==> config.mk <==
export PLATFORM = asap7
export DESIGN_NAME = execute_stage_mdu
export DESIGN_NICKNAME = d
export VERILOG_FILES = /design/src/rtl/execute_stage_mdu.sv
export SDC_FILE = /design/constraint.sdc
export NUM_CORES = 2
export LEC_CHECK = 0
export BUFFER_PORTS_ARGS = -buffer_cell BUFx2_ASAP7_75t_R
export CAP_MARGIN = 10
export CORE_ASPECT_RATIO = 1.4
export CORE_UTILIZATION = 48
export CORNER = TC
export DETAILED_ROUTE_END_ITERATION = 16
export GPL_TIMING_DRIVEN = 1
export PLACE_DENSITY = 0.66
export SETUP_SLACK_MARGIN = 50.0
export SYNTH_ARGS = -nofsm -noshare
export SYNTH_HDL_FRONTEND = slang
export SYNTH_SLANG_ARGS = --single-unit
==> constraint.sdc <==
# times in ps, capacitances in fF
create_clock -name i_clk -period 2640 [get_ports i_clk]
set_input_delay 132 -clock i_clk [delete_from_list [all_inputs] [get_ports i_clk]]
set_output_delay 132 -clock i_clk [all_outputs]
set_load 1 [all_outputs]
==> src/rtl/execute_stage_mdu.sv <==
// EX stage: forwarding, ALU, branch target, EX/MEM register,
// plus an iterative RV32M multiply/divide unit that stalls the front end.
package execute_stage_mdu_pkg;
    typedef enum logic [3:0] {
        ALU_ADD  = 4'd0,
        ALU_SUB  = 4'd1,
        ALU_AND  = 4'd2,
        ALU_OR   = 4'd3,
        ALU_XOR  = 4'd4,
        ALU_SLL  = 4'd5,
        ALU_SRL  = 4'd6,
        ALU_SRA  = 4'd7,
        ALU_SLT  = 4'd8,
        ALU_SLTU = 4'd9,
        ALU_PASSB = 4'd10
    } alu_op_t;
endpackage

module mux3 #(
    parameter int W = 32
) (
    input  logic [W-1:0] i_d0,
    input  logic [W-1:0] i_d1,
    input  logic [W-1:0] i_d2,
    input  logic [1:0]   i_sel,
    output logic [W-1:0] o_y
);
    // Select 3 is unused by the hazard unit and falls back to d0
    always_comb begin
        case (i_sel)
            2'd1:    o_y = i_d1;
            2'd2:    o_y = i_d2;
            default: o_y = i_d0;
        endcase
    end
endmodule

module alu
    import execute_stage_mdu_pkg::*;
#(
    parameter int W = 32
) (
    input  logic [W-1:0] i_a,
    input  logic [W-1:0] i_b,
    input  logic [3:0]   i_op,
    output logic [W-1:0] o_y,
    output logic         o_zero
);
    localparam int SW = $clog2(W);

    // Integer operations of the base ISA
    always_comb begin
        o_y = '0;
        case (i_op)
            ALU_ADD:   o_y = i_a + i_b;
            ALU_SUB:   o_y = i_a - i_b;
            ALU_AND:   o_y = i_a & i_b;
            ALU_OR:    o_y = i_a | i_b;
            ALU_XOR:   o_y = i_a ^ i_b;
            ALU_SLL:   o_y = i_a << i_b[SW-1:0];
            ALU_SRL:   o_y = i_a >> i_b[SW-1:0];
            ALU_SRA:   o_y = $signed(i_a) >>> i_b[SW-1:0];
            ALU_SLT:   o_y = {{(W-1){1'b0}}, $signed(i_a) < $signed(i_b)};
            ALU_SLTU:  o_y = {{(W-1){1'b0}}, i_a < i_b};
            ALU_PASSB: o_y = i_b;
            default:   o_y = '0;
        endcase
    end

    assign o_zero = (o_y == '0);
endmodule

module execute_stage_mdu #(
    parameter int DATA_WIDTH = 32,
    parameter int ADDR_WIDTH = 10,
    parameter int MUL_CYCLES = 2
) (
    input  logic                  i_clk,
    input  logic                  i_rst_n,
    input  logic [DATA_WIDTH-1:0] i_rs1_data_e,
    input  logic [DATA_WIDTH-1:0] i_rs2_data_e,
    input  logic [DATA_WIDTH-1:0] i_immext_e,
    input  logic [ADDR_WIDTH-1:0] i_pc_e,
    input  logic [ADDR_WIDTH-1:0] i_pc4_e,
    input  logic [4:0]            i_rd_addr_e,
    input  logic [3:0]            i_aluctrl_e,
    input  logic                  i_alusrc_e,
    input  logic                  i_regwrite_e,
    input  logic                  i_memwrite_e,
    input  logic [1:0]            i_resultsrc_e,
    input  logic [2:0]            i_f3_e,
    input  logic                  i_mdu_e,
    input  logic                  i_flush_e,
    input  logic [DATA_WIDTH-1:0] i_forward_m,
    input  logic [DATA_WIDTH-1:0] i_forward_w,
    input  logic [1:0]            i_forward_a,
    input  logic [1:0]            i_forward_b,
    output logic [ADDR_WIDTH-1:0] o_pctarget_e,
    output logic                  o_zero_e,
    output logic                  o_stall_e,
    output logic [DATA_WIDTH-1:0] o_alu_result_m,
    output logic [DATA_WIDTH-1:0] o_write_data_m,
    output logic                  o_regwrite_m,
    output logic                  o_memwrite_m,
    output logic [1:0]            o_resultsrc_m,
    output logic [4:0]            o_rd_addr_m,
    output logic [ADDR_WIDTH-1:0] o_pc4_m,
    output logic [2:0]            o_f3_m
);
    localparam int W    = DATA_WIDTH;
    localparam int MAXC = (W > MUL_CYCLES) ? W : MUL_CYCLES;
    localparam int CW   = $clog2(MAXC + 1);
    localparam logic [CW-1:0] DIV_LAST = CW'(W - 1);
    localparam logic [CW-1:0] MUL_LAST = CW'(MUL_CYCLES - 1);
    localparam logic [W-1:0]  W_MIN    = {1'b1, {(W-1){1'b0}}};

    typedef enum logic [1:0] {S_IDLE, S_BUSY, S_DONE} state_t;

    state_t          r_state, w_next;
    logic [CW-1:0]   r_cnt;
    logic [W-1:0]    r_a, r_b, r_quot, r_rem, r_dvs, r_spec_res;
    logic [2:0]      r_f3;
    logic            r_special;
    logic [W-1:0]    r_alu_result_m, r_write_data_m;
    logic            r_regwrite_m, r_memwrite_m;
    logic [1:0]      r_resultsrc_m;
    logic [4:0]      r_rd_addr_m;
    logic [ADDR_WIDTH-1:0] r_pc4_m;
    logic [2:0]      r_f3_m;

    logic [W-1:0]    w_src_a, w_src_b, w_alu_b, w_alu_y;
    logic            w_stall, w_accept, w_sgn_in, w_div0, w_ovf, w_special;
    logic [W-1:0]    w_spec_res, w_abs_a, w_abs_b;
    logic [W:0]      w_shift, w_trial;
    logic            w_last, w_a_sgn, w_b_sgn, w_neg_q, w_neg_r;
    logic [2*W-1:0]  w_opa_ext, w_opb_ext, w_prod;
    logic [W-1:0]    w_mdu_res;

    mux3 #(.W(W)) u_fwd_a (
        .i_d0(i_rs1_data_e), .i_d1(i_forward_w), .i_d2(i_forward_m),
        .i_sel(i_forward_a), .o_y(w_src_a)
    );
    mux3 #(.W(W)) u_fwd_b (
        .i_d0(i_rs2_data_e), .i_d1(i_forward_w), .i_d2(i_forward_m),
        .i_sel(i_forward_b), .o_y(w_src_b)
    );

    assign w_alu_b = i_alusrc_e ? i_immext_e : w_src_b;

    alu #(.W(W)) u_alu (
        .i_a(w_src_a), .i_b(w_alu_b), .i_op(i_aluctrl_e),
        .o_y(w_alu_y), .o_zero(o_zero_e)
    );

    assign o_pctarget_e = i_pc_e + i_immext_e[ADDR_WIDTH-1:0];

    // Divide operand conditioning and special cases at accept time
    assign w_sgn_in  = ~i_f3_e[0];
    assign w_div0    = (w_src_b == '0);
    assign w_ovf     = w_sgn_in && (w_src_a == W_MIN) && (w_src_b == '1);
    assign w_special = i_f3_e[2] && (w_div0 || w_ovf);
    assign w_spec_res = w_div0 ? (i_f3_e[1] ? w_src_a : '1)
                               : (i_f3_e[1] ? '0 : w_src_a);
    assign w_abs_a = (w_sgn_in && w_src_a[W-1]) ? -w_src_a : w_src_a;
    assign w_abs_b = (w_sgn_in && w_src_b[W-1]) ? -w_src_b : w_src_b;
    assign w_accept = (r_state == S_IDLE) && i_mdu_e && !i_flush_e;
    assign w_last   = (r_cnt == (r_f3[2] ? DIV_LAST : MUL_LAST));

    // One restoring-division step on magnitudes
    assign w_shift = {r_rem, r_quot[W-1]};
    assign w_trial = w_shift - {1'b0, r_dvs};

    // FSM next state and stall; flush wins over any MDU activity
    always_comb begin
        w_next  = r_state;
        w_stall = 1'b0;
        unique case (r_state)
            S_IDLE: if (i_mdu_e) begin
                w_stall = 1'b1;
                w_next  = w_special ? S_DONE : S_BUSY;
            end
            S_BUSY: begin
                w_stall = 1'b1;
                if (w_last) w_next = S_DONE;
            end
            S_DONE:  w_next = S_IDLE;
            default: w_next = S_IDLE;
        endcase
        if (i_flush_e) begin
            w_next  = S_IDLE;
            w_stall = 1'b0;
        end
    end

    assign o_stall_e = w_stall;

    // FSM state register
    always_ff @(posedge i_clk) begin
        if (!i_rst_n) r_state <= S_IDLE;
        else          r_state <= w_next;
    end

    // Operand latch, iteration counter and divider datapath
    always_ff @(posedge i_clk) begin
        if (!i_rst_n) begin
            r_cnt <= '0;
        end else if (w_accept) begin
            r_a        <= w_src_a;
            r_b        <= w_src_b;
            r_f3       <= i_f3_e;
            r_cnt      <= '0;
            r_quot     <= w_abs_a;
            r_dvs      <= w_abs_b;
            r_rem      <= '0;
            r_special  <= w_special;
            r_spec_res <= w_spec_res;
        end else if (r_state == S_BUSY) begin
            r_cnt <= r_cnt + CW'(1);
            if (r_f3[2]) begin
                if (!w_trial[W]) begin
                    r_rem  <= w_trial[W-1:0];
                    r_quot <= {r_quot[W-2:0], 1'b1};
                end else begin
                    r_rem  <= w_shift[W-1:0];
                    r_quot <= {r_quot[W-2:0], 1'b0};
                end
            end
        end
    end

    // Product of sign/zero-extended latched operands
    assign w_a_sgn   = (r_f3[1:0] == 2'b01) || (r_f3[1:0] == 2'b10);
    assign w_b_sgn   = (r_f3[1:0] == 2'b01);
    assign w_opa_ext = {{W{r_a[W-1] & w_a_sgn}}, r_a};
    assign w_opb_ext = {{W{r_b[W-1] & w_b_sgn}}, r_b};
    assign w_prod    = w_opa_ext * w_opb_ext;
    assign w_neg_q   = ~r_f3[0] & (r_a[W-1] ^ r_b[W-1]);
    assign w_neg_r   = ~r_f3[0] & r_a[W-1];

    // MDU result selection with sign fix-up
    always_comb begin
        w_mdu_res = w_prod[W-1:0];
        case (r_f3)
            3'b000:                 w_mdu_res = w_prod[W-1:0];
            3'b001, 3'b010, 3'b011: w_mdu_res = w_prod[2*W-1:W];
            3'b100, 3'b101:         w_mdu_res = w_neg_q ? -r_quot : r_quot;
            default:                w_mdu_res = w_neg_r ? -r_rem : r_rem;
        endcase
        if (r_special) w_mdu_res = r_spec_res;
    end

    // EX/MEM register: bubble on reset/flush/stall, MDU result at DONE
    always_ff @(posedge i_clk) begin
        if (!i_rst_n || i_flush_e || w_stall) begin
            r_alu_result_m <= '0;
            r_write_data_m <= '0;
            r_regwrite_m   <= 1'b0;
            r_memwrite_m   <= 1'b0;
            r_resultsrc_m  <= 2'b00;
            r_rd_addr_m    <= 5'd0;
            r_pc4_m        <= '0;
            r_f3_m         <= 3'b010;
        end else begin
            r_regwrite_m  <= i_regwrite_e;
            r_memwrite_m  <= i_memwrite_e;
            r_resultsrc_m <= i_resultsrc_e;
            r_rd_addr_m   <= i_rd_addr_e;
            r_pc4_m       <= i_pc4_e;
            if (r_state == S_DONE) begin
                r_alu_result_m <= w_mdu_res;
                r_write_data_m <= r_b;
                r_f3_m         <= r_f3;
            end else begin
                r_alu_result_m <= w_alu_y;
                r_write_data_m <= w_src_b;
                r_f3_m         <= i_f3_e;
            end
        end
    end

    assign o_alu_result_m = r_alu_result_m;
    assign o_write_data_m = r_write_data_m;
    assign o_regwrite_m   = r_regwrite_m;
    assign o_memwrite_m   = r_memwrite_m;
    assign o_resultsrc_m  = r_resultsrc_m;
    assign o_rd_addr_m    = r_rd_addr_m;
    assign o_pc4_m        = r_pc4_m;
    assign o_f3_m         = r_f3_m;
endmodule

==> results.json <==
{
  "run_status": "finished, violations left",
  "violations": "slew limit",
  "bufs_on_longest_clock_path": 3,
  "yosys_register_bits": 289,
  "postSynthAreaPerCell_um2": 0.1064,
  "min_period_over_period": 0.6920,
  "wirelength_um": 30650,
  "final-setup-viol-count": 0,
  "worst_hold_margin_ps": 55.71,
  "critical-path-slowest-cell": "INVx1_ASAP7_75t_R",
  "vias_in_the_first_global_route": 72190,
  "cts_tree": "built",
  "starting_utilization_of_the_core_area": 0.4828,
  "clock_tree.root_cell": "BUFx16f_ASAP7_75t_R",
  "timing.critical_path.to_type": "output pin",
  "clock.fmax_ghz": 0.5474,
  "post_cts_hold_buffer_count": 0,
  "drt_drc_violations_left": 0,
  "synth_fa_ha_area_frac": 0.2417,
  "area_of_the_core_region_um2": 2025,
  "cp_data_required_time_ps": 2508,
  "synth_compound_gate_area_share": 0.1791,
  "worst_hold_path.num_cells": 2,
  "route.detailed.wl_per_inst_um": 3.216,
  "cts_buffers": 21,
  "timing_worst_setup_path_type": "primary input to output pin",
  "dominantRegCellSynth": "DFFHQNx1_ASAP7_75t_R",
  "fin_tns_setup_ps": 0,
  "drt-vias-per-instance": 7.995,
  "headroom_to_the_max_slew_limit": -0.05957,
  "cts_repair_resize_count": 0,
  "synth_comb_area_leader": "simple AND/OR/NAND/NOR gates",
  "finalCoreUtilization": 0.4908,
  "die_height_um": 55.40,
  "critPathBufInv": 4,
  "die_area_um2": 2224,
  "final.min_clock_period_ps": 1827,
  "grtUsageTotal": 0.1621,
  "clock_latency_of_the_later_clocked_register_in_the_worst_skew_pair_ps": 98,
  "clock-sinks": 289,
  "critical_path.most_common_cell": "AND4x1_ASAP7_75t_R",
  "fp-row-count": 197,
  "dp.final_hpwl_um": 25060,
  "critPathMaxFanout": 37,
  "drive_gt1_frac": 0.2766,
  "worst_hold_check_path_type": "primary input to register",
  "hold_viol_final": 0,
  "cts_post_setup_buffers_inserted": 0,
  "final_max_slew_viol_count": 33,
  "synthSimpleGateAreaFrac": 0.2465,
  "max_cap_violations": 0,
  "gr-total-overflow": 0,
  "combined_area_of_all_synthesized_cells_um2": 977.7,
  "cpLargestDelayFamily": "simple AND/OR/NAND/NOR gates",
  "syn-num-nets": 10430,
  "top_level_ports": 303,
  "finalWeightedCongestion": 0.6865,
  "cp.depth": 39,
  "timing.reg2reg.worst_path_depth": 31,
  "grt_setup_unrepaired": "no",
  "drt_first_iter_violations": 1978,
  "cts-htree-levels": 1,
  "worst-endpoint-arrival_ps": 1695,
  "buffer_ports.inserted": 302,
  "cts.clk_slew.worst_paths_ps": 19,
  "ys.warnings.count": 1,
  "grt_start_max_net_pins": 145,
  "synth.yosys.seq_area_share": 0.08619,
  "netlist_instances": 9193,
  "final_antenna_net_count": 0,
  "insertedDiodeCount": 0,
  "via_count": 76190,
  "async_flop_share": 0,
  "critPathLaunchType": "primary input",
  "grt_first_pass_wirelength_um": 43920,
  "synth-xor-area-share": 0.1047,
  "yosys.area.top_type": "FAx1_ASAP7_75t_R",
  "timing.clock.skew_ps": 18.36,
  "yosys.area.top_type_share": 0.2146,
  "finalNetCount": 10260,
  "timing_worst_slew_pin_value_ps": 339.1,
  "synthDistinctLibCells": 41,
  "worst_path_largest_cell_delay_ps": 112,
  "area.growth.synth_to_final_pct": 1.658,
  "first_pass_iters": 6,
  "dieWidth_um": 40.14,
  "synth_area_leaders": "FAx1_ASAP7_75t_R 21%, NOR2x1_ASAP7_75t_R 11%, INVx1_ASAP7_75t_R 9.7%, DFFHQNx1_ASAP7_75t_R 8.6%, XNOR2x2_ASAP7_75t_R 6.7%",
  "n_fill_cell": 11100
}
==> layer usage <==
| layer | track usage | up-vias | routed length (um) |
|---|---|---|---|
| M6 | 0.002509 | 12 | 52 |
| M7 | 0.0008373 | - | 18 |
| M4 | 0.05516 | 971 | 4127 |
| M3 | 0.3677 | 6134 | 16380 |
| M2 | 0.2941 | 43370 | 7990 |
| M1 | - | 25680 | - |
| M5 | 0.06615 | 24 | 2083 |
==> synth_stat cells (all sizes together) (129+ instances only) <==
cell type	n
INV	2170
NOR2	1230
FA	1028
BUF	598
AO21	534
XNOR2	408
AND2	376
OA21	303
DFFHQN	289
NAND2	280
OR3	250
OR2	249
XOR2	230
AND3	206
MAJ	202
OA211	163
AO221	129
==> area by class of cell <==
class                           count  area [um2]  share of cell area
Timing Repair Buffer              404       31.81             0.03201
Clock buffer                       27       9.987             0.01005
Multi-Input combinational cell   6136       754.7              0.7594
Sequential cell                   289       85.18             0.08570
Inverter                         2170       94.93             0.09551
Tap cell                          493       14.38             0.01446
Clock inverter                     11       2.901            0.002919
==> path summary, 6_finish.rpt <==
| path | endpoint | slack [ps] | startpoint |
|---|---|---|---|
| setup / recovery | o_zero_e | 813 | i_forward_b[1] |
| hold / removal | o_rd_addr_m[1]$_SDFF_PP0_ | 56 | i_rd_addr_e[1] |
| setup reg to reg | o_alu_result_m[20]$_SDFF_PP0_ | 1266 | r_f3[1]$_DFFE_PP_ |
| hold reg to reg | r_quot[30]$_DFFE_PP_ | 63 | r_quot[30]$_DFFE_PP_ |
==> layout by cell type (no fill, tap or decap), types with 96 or more instances in the layout <==
cell type             Yosys  layout
NOR2x1_ASAP7_75t_R     1230    1230
OR2x2_ASAP7_75t_R       249     249
MAJx2_ASAP7_75t_R       202     202
FAx1_ASAP7_75t_R       1028    1028
AND3x1_ASAP7_75t_R      206     206
AND2x2_ASAP7_75t_R      376     376
NAND2x1_ASAP7_75t_R     280     280
OR3x1_ASAP7_75t_R       250     250
BUFx2_ASAP7_75t_R       592     303
AO221x1_ASAP7_75t_R     129     129
XOR2x2_ASAP7_75t_R      230     230
AOI21x1_ASAP7_75t_R      96      96
INVx1_ASAP7_75t_R      2170    2169
OA21x2_ASAP7_75t_R      303     303
AO21x1_ASAP7_75t_R      534     533
OA211x2_ASAP7_75t_R     163     163
XNOR2x2_ASAP7_75t_R     408     408
DFFHQNx1_ASAP7_75t_R    289     227
==> cell families after synthesis <==
family | Yosys count
AND/OR/NAND/NOR | 2716
flip-flops | 289
AO/OA/AOI/OAI | 1552
buffers and inverters | 2768
adder cells (fa/ha/maj) | 1230
XOR/XNOR | 638
==> sequential cells by signal, indices dropped and copies added, names as in the netlist <==
name            flops
o_alu_result_m     32
o_f3_m              3
o_memwrite_m        1
o_pc4_m            10
o_rd_addr_m         5
o_regwrite_m        1
o_resultsrc_m       2
o_write_data_m     32
r_a                32
r_b                32
r_cnt               6
r_dvs              31
r_f3                3
r_quot             32
r_rem              32
r_spec_res         32
r_special           1
r_state             2
==> stage by stage <==
stage	worst slack [ps]	cells	cell area [um2]
6_report	813.1	9530	993.9
5_1_grt	793.0	9530	993.9
2_1_floorplan	1107	9193	977.7
3_5_place_dp	843.3	9492	981.0
3_3_place_gp	847.7	9492	981.0
4_1_cts	840.7	9530	993.9
Power is not shown: default switching activity piles up to over one toggle a cycle in this logic, so the estimate is an artifact.
